`config.mk`:
```
export PLATFORM = asap7
export DESIGN_NAME = mont_modexp_param
export DESIGN_NICKNAME = d
export VERILOG_FILES = /design/src/rtl/mont_modexp_param.sv
export SDC_FILE = /design/constraint.sdc
export NUM_CORES = 1
export LEC_CHECK = 0
export BUFFER_PORTS_ARGS = -buffer_cell BUFx2_ASAP7_75t_R
export CAP_MARGIN = 15
export CORE_ASPECT_RATIO = 0.5
export CORE_UTILIZATION = 35
export CORNER = WC
export CTS_CLUSTER_SIZE = 30
export DETAILED_ROUTE_END_ITERATION = 12
export PLACE_DENSITY = 0.52
export RECOVER_POWER = 50
export SLEW_MARGIN = 20
export SYNTH_ARGS = -nofsm -noshare
export SYNTH_HDL_FRONTEND = slang
export SYNTH_SLANG_ARGS = --single-unit
```
`constraint.sdc`:
```
# times in ps, capacitances in fF
create_clock -name clk -period 1010 [get_ports clk]
set_input_delay 101 -clock clk [delete_from_list [all_inputs] [get_ports clk]]
set_output_delay 101 -clock clk [all_outputs]
set_load 1 [all_outputs]
```
`src/rtl/mont_modexp_param.sv`:
```
// Montgomery modular exponentiator: result = base^exponent mod modulus (odd modulus).
// One shared bit-serial Montgomery multiplier, on-chip R^2 mod M, LSB-first exponent scan.
module mont_modexp_param #(
    parameter int WIDTH      = 32,
    parameter int EXP_WIDTH  = 32,
    parameter int CONST_TIME = 0
) (
    input  logic                 clk,
    input  logic                 rst_n,
    input  logic                 start,
    input  logic [WIDTH-1:0]     base,
    input  logic [EXP_WIDTH-1:0] exponent,
    input  logic [WIDTH-1:0]     modulus,
    output logic                 busy,
    output logic                 done,
    output logic                 error,
    output logic [WIDTH-1:0]     result
);

    localparam int   CW = $clog2(2 * WIDTH);
    localparam int   BW = (EXP_WIDTH > 1) ? $clog2(EXP_WIDTH) : 1;
    localparam logic CT = (CONST_TIME != 0);

    typedef enum logic [2:0] {
        S_IDLE, S_CHECK, S_R2, S_TO_MONT, S_EXP, S_FROM_MONT, S_DONE
    } state_t;

    state_t               state_q;
    logic [WIDTH-1:0]     x_q, m_q, t_q, z_q, p_q, a_q, b_q;
    logic [EXP_WIDTH-1:0] e_q;
    logic [WIDTH+1:0]     s_q;
    logic [CW-1:0]        cnt_q;
    logic [BW-1:0]        bit_q;
    logic                 ph_q;

    logic [WIDTH+1:0]     mm_sum, mm_step;
    logic [WIDTH-1:0]     mm_res, t_next;
    logic [WIDTH:0]       t_dbl;
    logic [EXP_WIDTH-1:0] e_nxt;
    logic                 mm_active, mm_last, mul_nxt;

    // S stays below 2M, so S + B + M < 4M fits in WIDTH+2 bits.
    always_comb begin
        mm_sum    = s_q + (a_q[0] ? {2'b00, b_q} : '0);
        mm_step   = (mm_sum + (mm_sum[0] ? {2'b00, m_q} : '0)) >> 1;
        mm_res    = WIDTH'((s_q >= {2'b00, m_q}) ? s_q - {2'b00, m_q} : s_q);
        t_dbl     = {t_q, 1'b0};
        t_next    = (t_dbl >= {1'b0, m_q}) ? WIDTH'(t_dbl - {1'b0, m_q}) : t_dbl[WIDTH-1:0];
        e_nxt     = e_q >> 1;
        mul_nxt   = e_nxt[0] | CT;
        mm_active = (state_q == S_TO_MONT) || (state_q == S_EXP) || (state_q == S_FROM_MONT);
        mm_last   = (cnt_q == CW'(WIDTH));
    end

    // NOTE: every register, datapath included, is cleared by reset so an aborted
    // operation leaves nothing behind; all state updates use non-blocking assignments.
    always_ff @(posedge clk or negedge rst_n) begin
        if (!rst_n) begin
            state_q <= S_IDLE;
            x_q     <= '0;
            m_q     <= '0;
            t_q     <= '0;
            z_q     <= '0;
            p_q     <= '0;
            a_q     <= '0;
            b_q     <= '0;
            e_q     <= '0;
            s_q     <= '0;
            cnt_q   <= '0;
            bit_q   <= '0;
            ph_q    <= 1'b0;
            busy    <= 1'b0;
            done    <= 1'b0;
            error   <= 1'b0;
            result  <= '0;
        end else begin
            done <= 1'b0;
            if (mm_active && !mm_last) begin
                s_q   <= mm_step;
                a_q   <= a_q >> 1;
                cnt_q <= cnt_q + CW'(1);
            end
            case (state_q)
                S_IDLE: if (start) begin
                    x_q     <= base;
                    e_q     <= exponent;
                    m_q     <= modulus;
                    busy    <= 1'b1;
                    error   <= 1'b0;
                    result  <= '0;
                    state_q <= S_CHECK;
                end
                S_CHECK: if (!m_q[0]) begin
                    error   <= 1'b1;
                    busy    <= 1'b0;
                    done    <= 1'b1;
                    state_q <= S_DONE;
                end else begin
                    t_q     <= (m_q == WIDTH'(1)) ? '0 : WIDTH'(1);
                    cnt_q   <= '0;
                    state_q <= S_R2;
                end
                S_R2: begin
                    t_q <= t_next;
                    if (cnt_q == CW'(2 * WIDTH - 1)) begin
                        cnt_q   <= '0;
                        s_q     <= '0;
                        a_q     <= WIDTH'(1);
                        b_q     <= t_next;
                        ph_q    <= 1'b0;
                        state_q <= S_TO_MONT;
                    end else begin
                        cnt_q <= cnt_q + CW'(1);
                    end
                end
                S_TO_MONT: if (mm_last) begin
                    cnt_q <= '0;
                    s_q   <= '0;
                    if (!ph_q) begin
                        z_q  <= mm_res;
                        a_q  <= x_q;
                        b_q  <= t_q;
                        ph_q <= 1'b1;
                    end else begin
                        p_q     <= mm_res;
                        bit_q   <= '0;
                        ph_q    <= !(e_q[0] | CT);
                        a_q     <= mm_res;
                        b_q     <= (e_q[0] | CT) ? z_q : mm_res;
                        state_q <= S_EXP;
                    end
                end
                // ph_q = 0: multiply step, ph_q = 1: squaring step.
                S_EXP: if (mm_last) begin
                    cnt_q <= '0;
                    s_q   <= '0;
                    if (!ph_q) begin
                        if (e_q[0]) z_q <= mm_res;
                        ph_q <= 1'b1;
                        a_q  <= p_q;
                        b_q  <= p_q;
                    end else begin
                        p_q <= mm_res;
                        e_q <= e_nxt;
                        if (bit_q == BW'(EXP_WIDTH - 1)) begin
                            bit_q   <= '0;
                            a_q     <= z_q;
                            b_q     <= WIDTH'(1);
                            state_q <= S_FROM_MONT;
                        end else begin
                            bit_q <= bit_q + BW'(1);
                            ph_q  <= !mul_nxt;
                            a_q   <= mm_res;
                            b_q   <= mul_nxt ? z_q : mm_res;
                        end
                    end
                end
                S_FROM_MONT: if (mm_last) begin
                    cnt_q   <= '0;
                    s_q     <= '0;
                    result  <= mm_res;
                    busy    <= 1'b0;
                    done    <= 1'b1;
                    state_q <= S_DONE;
                end
                S_DONE:  state_q <= S_IDLE;
                default: state_q <= S_IDLE;
            endcase
        end
    end

endmodule

```
==> results.json, run 1 <==
{
  "comb_power_share_pct": 4.8,
  "min_period_over_period_pct": 101,
  "crit_path_start_kind": "flop",
  "cts.path.max_buffers": 3,
  "finalCriticalPeriod_ps": 1018,
  "place_congestion": 0.617,
  "cts_root_buffer": "BUFx16f",
  "layout-drive-gt1-share_pct": 37.1,
  "intPower_mw": 0.402,
  "timing.rr.start": "a_q[0]$_DFF_PN0_",
  "fin_hold_ws_ps": 12.3,
  "rr_endpoint": "s_q[31]$_DFF_PN0_",
  "vias": 34901,
  "grt_max_degree": 100,
  "stdcell_count": 4008,
  "crit_type": "flop to flop",
  "fillers": 5957,
  "grt_pass1_wl_um": 18600,
  "synth_area_um2": 430,
  "arrival_ps": 1122,
  "clk_latency_ps": 119,
  "hold_path_depth": 2,
  "rows": 91,
  "start_util_pct": 35.3,
  "drt-total-wl_um": 13200,
  "cp.depth": 22,
  "hp-class": "input pin to flop",
  "yosysSeqAreaShare_pct": 30.0,
  "hpwl_um": 10000,
  "post-place-ws_ps": -46.2,
  "syn_area_per_cell_um2": 0.131,
  "worstPathCellList": "BUFx6f > BUFx6f > NOR2x2 > XNOR2x2 > AO32x1 > AO21x1 > AO21x1 > AOI221x1 > AO21x1 > AO22x2 > OR2x2 > AO21x1 > AO21x1 > OA21x2 > FAx1 > BUFx3 > XNOR2x2 > OR4x1 > OA211x2 > OAI21x1 > XNOR2x2 > AO32x1",
  "numCtsBuffers": 22,
  "rrSetupSlack_ps": -8,
  "setup_viol": 1,
  "slowest_delay_ps": 92,
  "die_h_um": 26.8,
  "cts_max_level": 1,
  "rsz0062_at_grt": "yes",
  "cpMostUsedCell": "AO21x1",
  "grt_pass1_vias": 28706,
  "core_area_um2": 1220,
  "clock_sinks": 340,
  "synth_ff_type": "DFFASRHQNx1",
  "io_buffers": 133,
  "cts_tree": "built",
  "ant_nets": 0,
  "seq_power_share_pct": 37.1,
  "synth_top_area_share_pct": 30.0,
  "dpl.cell_count": 3937,
  "fmax_mhz": 983,
  "tns_ps": -7.51,
  "overflow": 0,
  "ys_top_cells_by_count": "AO21x1 (382), DFFASRHQNx1 (340), BUFx2 (268)",
  "finalMaxSlewViolations": 282,
  "first_pass_iters": 4,
  "ios": 134,
  "diodes": 0,
  "wl_per_cell_um": 3.29,
  "m2_length_um": 5830,
  "dieArea_um2": 1380,
  "swShare_pct": 25.8,
  "worstMarginPinSlew_ps": 523,
  "yosys_warnings": 1,
  "cp_slowest_cell": "DFFASRHQNx1",
  "fin_util_pct": 39.1,
  "drtIter0Drc": 870,
  "hold_end": "x_q[1]$_DFFE_PN0P_",
  "ys_ff_latch": 340,
  "p_leak_nw": 6680,
  "m3_length_um": 5680,
  "dr_wl_m4_um": 1530,
  "end_kind": "flop",
  "cap_violations": 0,
  "cp.required_ps": 1115,
  "syn_to_final_growth_pct": 10.5,
  "final_hold_viol_count": 0,
  "power.density_nw_per_um2": 1160,
  "ir_worst_vdd_v": 0.00158,
  "hold_start": "base[1]",
  "path_max_fanout": 7,
  "synthDistinctLibCells": 48,
  "path_clk_slew_ps": 22,
  "synthTopCellsByArea": "DFFASRHQNx1 (30%), XNOR2x2 (8.9%), AO21x1 (7.8%)",
  "grt_util_all_layers_pct": 11.0,
  "slew_headroom_pct": -63.3,
  "synth_top_cell_by_area": "DFFASRHQNx1",
  "reg2regPathDepth": 22,
  "clock-skew-final_ps": 13.8,
  "yosys.cell_count.top_type": "AO21x1",
  "netlist_instances": 3269,
  "critPathBufInv": 3,
  "power.switching_mw": 0.142,
  "drc_errors": 0,
  "clkPwrFrac_pct": 58.1,
  "violations": "slew limit, setup timing",
  "crit_family": "compound AO/OA/AOI/OAI gates",
  "status": "complete, but fails checks",
  "die_w_um": 51.5,
  "ys_async_sr_fraction_pct": 100,
  "via_per_inst": 8.71,
  "fin_nets": 3868,
  "setup_ws_ps": -7.51
}
## power groups by stage
stage          Sequential [mW]  Combinational, mW  Clock, mW
3_5_place_dp             0.209             0.0261          0
2_1_floorplan            0.209             0.0133          0
4_1_cts                  0.204             0.0265      0.323
3_3_place_gp             0.209             0.0261          0
6_report                 0.204             0.0264      0.320
5_1_grt                  0.204             0.0282      0.334
## kinds of logic (layout without fill, tap and decap cells)
logic type,Yosys count,after routing,share of synthesized area (%)
other cells,1,340,0.0102
buf+inv,499,671,7.17
xor+xnor,288,288,10.8
compound gates,1062,1062,28.5
flops,340,340,30.0
fa+ha+maj,88,88,2.77
simple gates,991,991,20.8
## registers in the layout, indices dropped and copies added (netlist names)
register and count:
cnt_q 6, result 32, error 1, t_q 32, x_q 32, bit_q 5, z_q 32, p_q 32
m_q 32, ph_q 1, busy 1, a_q 32, done 1, s_q 34, b_q 32, state_q 3
e_q 32
## per-layer routing
metal,track usage [%],share of wire (%),vias to the layer above
M1,-,-,12057
M2,30.2,44,20282
M3,19.9,43,2383
M4,3.22,12,179
M5,0.778,1.2,0
M6,0,0,0
M7,0,0,-
## stage by stage
stage                     cell area [um2]  total power, mW
after floorplan                       445            0.222
after global placement                459            0.235
after detailed placement              460            0.235
after CTS                             473            0.554
after global routing                  475            0.566
final                                 475            0.551
## cells in the final DEF (no fill, tap or decap), drive strengths merged, types with 5 or more instances in the layout
cell type	synthesis	final
OA211	119	119
OR4	22	22
AO221	26	26
AO32	62	62
AND3	103	103
NOR2	204	204
AOI22	23	23
XNOR2	242	242
OA22	10	10
DFFASRHQN	340	340
OA21	92	92
XOR2	46	46
NAND2	235	235
MAJ	83	83
AOI211	18	18
INV	214	221
AO31	15	15
OAI21	60	60
AND2	186	186
OA222	33	33
OA31	8	8
AOI21	99	99
AO211	8	8
AND5	8	8
TIEHI	1	340
OR3	89	89
BUF	285	449
AO22	41	41
AO21	383	383
AND4	37	37
NAND3	15	15
FA	5	5
OR2	84	84
OAI22	57	57
## how the worst max path moves through the flow
stage                     startpoint           endpoint  slack (ps)
global placement    a_q[0]$_DFF_PN0_  s_q[31]$_DFF_PN0_         -38
floorplan           a_q[0]$_DFF_PN0_  s_q[24]$_DFF_PN0_         -24
CTS                 a_q[0]$_DFF_PN0_  s_q[30]$_DFF_PN0_          -7
finish              a_q[0]$_DFF_PN0_  s_q[31]$_DFF_PN0_          -8
detailed placement  a_q[0]$_DFF_PN0_  s_q[31]$_DFF_PN0_         -46
global route        a_q[0]$_DFF_PN0_  s_q[31]$_DFF_PN0_         -36
## area by class of cell
cell class	instances	area [um2]	area share [%]
well taps	228	6.65	1.40
multi-input cells	2429	270	56.9
inverters	214	9.49	2.00
flip-flops and latches	340	129	27.2
tie cells	340	14.9	3.13
clock inverters	8	1.17	0.246
clock buffers	32	10.9	2.30
repair buffers	417	32.4	6.83
## what timing repair did
| item | 4_1_cts | 5_1_grt |
|---|---|---|
| hold buffers | 7 | 0 |
| endpoints found under the setup margin | 4 | 10 |
| cloned | 0 | 3 |
| endpoints found under the hold margin | 28 | 0 |
| gates resized for setup | 2 | 24 |
| pin swaps | 4 | 23 |
| setup buffers | 7 | 16 |
Note: power is estimated with default switching activity, not from simulation.
==> run 2, diff against run 1 <==
--- a/config.mk
+++ b/config.mk
@@ -8,11 +8,11 @@
 export BUFFER_PORTS_ARGS = -buffer_cell BUFx2_ASAP7_75t_R
 export CAP_MARGIN = 15
 export CORE_ASPECT_RATIO = 0.5
-export CORE_UTILIZATION = 35
+export CORE_UTILIZATION = 57
 export CORNER = WC
 export CTS_CLUSTER_SIZE = 30
 export DETAILED_ROUTE_END_ITERATION = 12
-export PLACE_DENSITY = 0.52
+export PLACE_DENSITY = 0.78
 export RECOVER_POWER = 50
 export SLEW_MARGIN = 20
 export SYNTH_ARGS = -nofsm -noshare
==> results.json, run 2 (synthesis gave the netlist of run 1 again) <==
{
  "dieArea_um2": 874,
  "hp-class": "input pin to flop",
  "crit_start": "a_q[0]$_DFF_PN0_",
  "grt_pass1_vias": 29524,
  "first_pass_iters": 5,
  "cap_violations": 0,
  "die_h_um": 21.4,
  "min_period_over_period_pct": 102,
  "slew_headroom_pct": -96.8,
  "dpl.cell_count": 3894,
  "drc_errors": 0,
  "vias": 35077,
  "fillers": 3771,
  "wl_per_cell_um": 2.94,
  "hold_path_depth": 3,
  "rr_endpoint": "s_q[31]$_DFF_PN0_",
  "crit_path_start_kind": "flop",
  "clock_sinks": 340,
  "core_area_um2": 743,
  "layout-drive-gt1-share_pct": 37.6,
  "syn_to_final_growth_pct": 9.96,
  "power.density_nw_per_um2": 969,
  "hpwl_um": 8920,
  "final_common_cell": "BUFx2",
  "via_per_inst": 8.78,
  "path_max_fanout": 5,
  "reg2regPathDepth": 22,
  "fin_nets": 3906,
  "rrSetupSlack_ps": -20,
  "fin_area_um2": 472,
  "grt_pass1_wl_um": 17200,
  "final_hold_viol_count": 0,
  "worstMarginPinSlew_ps": 630,
  "path_clk_slew_ps": 28,
  "diodes": 0,
  "end_kind": "flop",
  "post_dp_cell_area_um2": 459,
  "drt-total-wl_um": 11700,
  "fin_util_pct": 63.5,
  "cts.path.max_buffers": 3,
  "ir_worst_vdd_v": 0.000905,
  "arrival_ps": 1158,
  "setup_viol": 4,
  "clk_latency_ps": 140,
  "clock-skew-final_ps": 16.5,
  "die_w_um": 40.8,
  "grt_max_degree": 83,
  "rsz0062_at_grt": "yes",
  "largest_register_ffs": 34,
  "overflow": 0,
  "drtIter0Drc": 1062,
  "p_leak_nw": 6660,
  "rows": 71,
  "finalCriticalPeriod_ps": 1030,
  "status": "complete, but fails checks",
  "fin_hold_ws_ps": 15.0,
  "cp.required_ps": 1138,
  "crit_type": "flop to flop",
  "final_cell_mix": "BUFx2 (409), AO21x1 (378), DFFASRHQNx1 (340), TIEHIx1 (340), XNOR2x2 (238)",
  "numCtsBuffers": 19,
  "cts_max_level": 1,
  "stdcell_count": 3993,
  "io_buffers": 133,
  "fmax_mhz": 971,
  "start_util_pct": 57.8,
  "ant_nets": 0,
  "timing.rr.start": "a_q[0]$_DFF_PN0_",
  "setup_ws_ps": -19.9,
  "violations": "slew limit, setup timing",
  "cts_tree": "built",
  "cp-endpoint": "s_q[31]$_DFF_PN0_",
  "place_congestion": 0.660,
  "max_flop_register": "s_q",
  "ios": 134,
  "grt_util_all_layers_pct": 15.7,
  "cts_root_buffer": "BUFx8",
  "finalMaxSlewViolations": 212
}
[run 2: cell count changes in the layout (fill, tap and decap cells not counted), sizes merged]
cell	delta
BUF	+31
INV	+4
[run 2: area by class of cell]
type                    count  area, um2  area share, %
multi-input cells        2429        270           57.2
flip-flops and latches    340        129           27.3
repair buffers            458       36.3           7.70
tie cells                 340       14.9           3.15
inverters                 214       9.45           2.00
clock buffers              22       6.08           1.29
well taps                 178       5.19           1.10
clock inverters            12       1.37          0.290
[run 2: critical path, cell delays in order (launching register included)]
cell         delay, ps
DFFASRHQNx1         96
BUFx6f              43
BUFx12f             31
BUFx6f              26
OR4x1               56
NAND3x1             37
AO21x1              40
AO21x1              36
AOI221x1            31
AO21x1              43
AO22x2              44
OR2x2               38
AO21x1              31
AO21x1              32
OA21x2              30
FAx1                83
BUFx3               40
XNOR2x2             44
OR4x1               57
OA211x2             53
OAI21x1             20
XNOR2x2             59
AO32x1              45
[run 2: worst min path at each step]
stage / slack [ps] / to / start
after floorplan: 73 / a_q[0]$_DFF_PN0_ / rst_n
after CTS: 11 / x_q[6]$_DFFE_PN0P_ / rst_n
after global routing: 11 / m_q[10]$_DFFE_PN0P_ / modulus[10]
final: 15 / m_q[4]$_DFFE_PN0P_ / modulus[4]
after global placement: 82 / e_q[27]$_DFFE_PN0P_ / e_q[27]$_DFFE_PN0P_
after detailed placement: 83 / e_q[14]$_DFFE_PN0P_ / e_q[14]$_DFFE_PN0P_
[run 2: repair_timing]
| item | CTS | global route |
|---|---|---|
| setup buffers | 2 | 17 |
| pin swaps | 2 | 26 |
| hold buffers | 38 | 0 |
| hold endpoints to repair | 80 | 0 |
| setup endpoints to repair | 5 | 8 |
| gates resized for setup | 3 | 15 |
| gates cloned | 0 | 2 |
[run 2: stage by stage]
step | worst slack, ps | power, mW | setup TNS, ps
floorplan | -24.5 | 0.222 | -73.0
global placement | -11.6 | 0.234 | -17.4
detailed placement | -27.0 | 0.234 | -60.2
CTS | -8.47 | 0.455 | -15.0
global route | -43.3 | 0.468 | -135
finish | -19.9 | 0.457 | -36.8
[run 2: report_power, final]
group | switching (mW) | internal [mW] | leakage, nW
clock | 0.120 | 0.105 | 150
combinational | 0.0160 | 0.00639 | 5740
sequential | 0 | 0.203 | 763
[run 2: metal layers]
layer,track usage (%),up-vias,routed length [um]
M7,0,-,0
M6,0,0,16
M5,1.47,19,189
M4,7.74,269,2520
M3,28.3,3532,5110
M2,39.7,19126,3900
M1,-,12131,-
==> run 3, diff against run 2 <==
==> constraint.sdc (replaced) <==
# times in ps, capacitances in fF
create_clock -name clk -period 835 [get_ports clk]
set_input_delay 83.5 -clock clk [delete_from_list [all_inputs] [get_ports clk]]
set_output_delay 83.5 -clock clk [all_outputs]
set_load 1 [all_outputs]
==> results.json, run 3 (synthesis gave the netlist of run 1 again) <==
{
  "cts_max_level": 1,
  "cts.path.max_buffers": 3,
  "finalPower_mw": 0.588,
  "drt-total-wl_um": 12300,
  "stdcell_count": 4467,
  "dpl.cell_count": 4229,
  "setup_viol": 140,
  "dr_wl_m4_um": 2640,
  "m3_length_um": 5490,
  "first_pass_iters": 5,
  "ios": 134,
  "overflow": 0,
  "clk_latency_ps": 142,
  "finalCriticalPeriod_ps": 1019,
  "crit_path_start_kind": "flop",
  "hold_path_depth": 3,
  "timing.rr.start": "a_q[0]$_DFF_PN0_",
  "final_hold_viol_count": 0,
  "die_h_um": 21.4,
  "path_clk_slew_ps": 25,
  "hold_end": "m_q[25]$_DFFE_PN0P_",
  "violations": "slew limit, setup timing",
  "power.density_nw_per_um2": 1130,
  "cts_root_buffer": "BUFx8",
  "core_area_um2": 743,
  "path_max_fanout": 5,
  "cts_tree": "built",
  "clock_sinks": 340,
  "rsz0062_at_grt": "yes",
  "end_kind": "flop",
  "status": "complete, but fails checks",
  "syn_to_final_growth_pct": 20.6,
  "clock-skew-final_ps": 19.4,
  "hp-class": "input pin to flop",
  "layout-drive-gt1-share_pct": 45.2,
  "start_util_pct": 57.8,
  "grt_util_all_layers_pct": 16.3,
  "ant_nets": 0,
  "setup_ws_ps": -184,
  "largest_register_ffs": 34,
  "wl_per_cell_um": 2.76,
  "worstMarginPinSlew_ps": 579,
  "via_per_inst": 8.36,
  "grt_max_degree": 91,
  "rr_endpoint": "s_q[31]$_DFF_PN0_",
  "io_buffers": 133,
  "numCtsBuffers": 20,
  "crit_type": "flop to flop",
  "cap_violations": 0,
  "hpwl_um": 9290,
  "final_cell_mix": "BUFx2 (740), AO21x1 (373), DFFASRHQNx1 (340), TIEHIx1 (340), XNOR2x2 (238)",
  "slew_headroom_pct": -80.8,
  "p_leak_nw": 7980,
  "drc_errors": 0,
  "rrSetupSlack_ps": -184,
  "grt_pass1_vias": 31850,
  "vias": 37364,
  "hold_start": "modulus[25]",
  "fin_util_pct": 69.7,
  "finalMaxSlewViolations": 328,
  "reg2regPathDepth": 22,
  "max_flop_register": "s_q",
  "cp.required_ps": 962,
  "arrival_ps": 1147,
  "rows": 71,
  "drtIter0Drc": 997,
  "die_w_um": 40.8,
  "dieArea_um2": 874,
  "final_common_cell": "BUFx2",
  "ir_worst_vdd_v": 0.00134,
  "diodes": 0,
  "m2_length_um": 3940,
  "grt_pass1_wl_um": 18000,
  "place_congestion": 0.664,
  "min_period_over_period_pct": 122,
  "post-place-ws_ps": -193,
  "fmax_mhz": 981,
  "fin_nets": 4379
}
run 3: cell count changes in the layout (fill, tap and decap cells not counted), moves of 13 or more:
cell,before,now
AND2x2,186,162
BUFx6f,15,70
BUFx2,409,740
INVx1,211,198
AND2x4,0,24
BUFx3,17,90
INVx2,1,14
run 3: what timing repair did:
item | in CTS | in global routing
pin swaps | 115 | 68
setup buffers | 60 | 45
hold endpoints to repair | 158 | 4
hold buffers | 109 | 4
endpoints found under the setup margin | 116 | 136
cloned | 3 | 0
run 3: final cells by class:
cell class	instances	area [um2]
sequential	340	129
clock inverter	10	2.00
clock buffer	26	7.14
inverter	214	9.64
tap	178	5.19
fill	3485	225
tie	340	14.9
timing repair buffer	930	77.8
multi-input combinational	2429	272
run 3: worst max path at each step:
stage | slack, ps | cells past startpoint | endpoint | start
after floorplan | -199 | 21 | s_q[31]$_DFF_PN0_ | a_q[0]$_DFF_PN0_
after global placement | -178 | 22 | s_q[31]$_DFF_PN0_ | a_q[0]$_DFF_PN0_
after detailed placement | -193 | 22 | s_q[31]$_DFF_PN0_ | a_q[0]$_DFF_PN0_
after CTS | -174 | 22 | s_q[31]$_DFF_PN0_ | a_q[0]$_DFF_PN0_
after global routing | -210 | 22 | s_q[31]$_DFF_PN0_ | a_q[0]$_DFF_PN0_
final | -184 | 22 | s_q[31]$_DFF_PN0_ | a_q[0]$_DFF_PN0_
run 3: per-stage QoR:
step	setup TNS (ps)	hold slack (ps)	cell area, um2
2_1_floorplan	-3126	55.3	446
3_3_place_gp	-5733	81.8	485
3_5_place_dp	-6509	82.4	486
4_1_cts	-5864	0.261	512
5_1_grt	-9204	-0.0546	518
6_report	-8355	2.02	518
run 3: power by group:
part	total [mW]	switching, mW	internal, mW	leakage [nW]
Clock	0.302	0.152	0.151	180
Sequential	0.247	0	0.246	763
Combinational	0.0387	0.0208	0.0109	7040
run 3: critical path, cell delays in order, from the launching register on:
cell and delay (ps):
DFFASRHQNx1 93, BUFx6f 43, BUFx12f 32, NOR2x2 16, XNOR2x2 59, AO32x1 58, AND2x2 44, AO21x1 37
AOI221x1 27, AO21x1 36, AO22x2 37, OR2x2 30, AO21x1 28, AO21x1 27, OA21x2 34, FAx1 73
BUFx3 41, XNOR2x2 58, OR4x1 56, OA211x2 53, OAI21x1 20, XNOR2x2 60, AO32x1 44
run 3: metal layers:
metal / track usage (%) / share of wire, % / up-vias
M7: 0 / 0 / -
M6: 0 / 0.13 / 0
M5: 1.77 / 1.9 / 16
M4: 6.96 / 21 / 286
M3: 30.5 / 45 / 3934
M2: 41.1 / 32 / 20050
M1: - / - / 13078
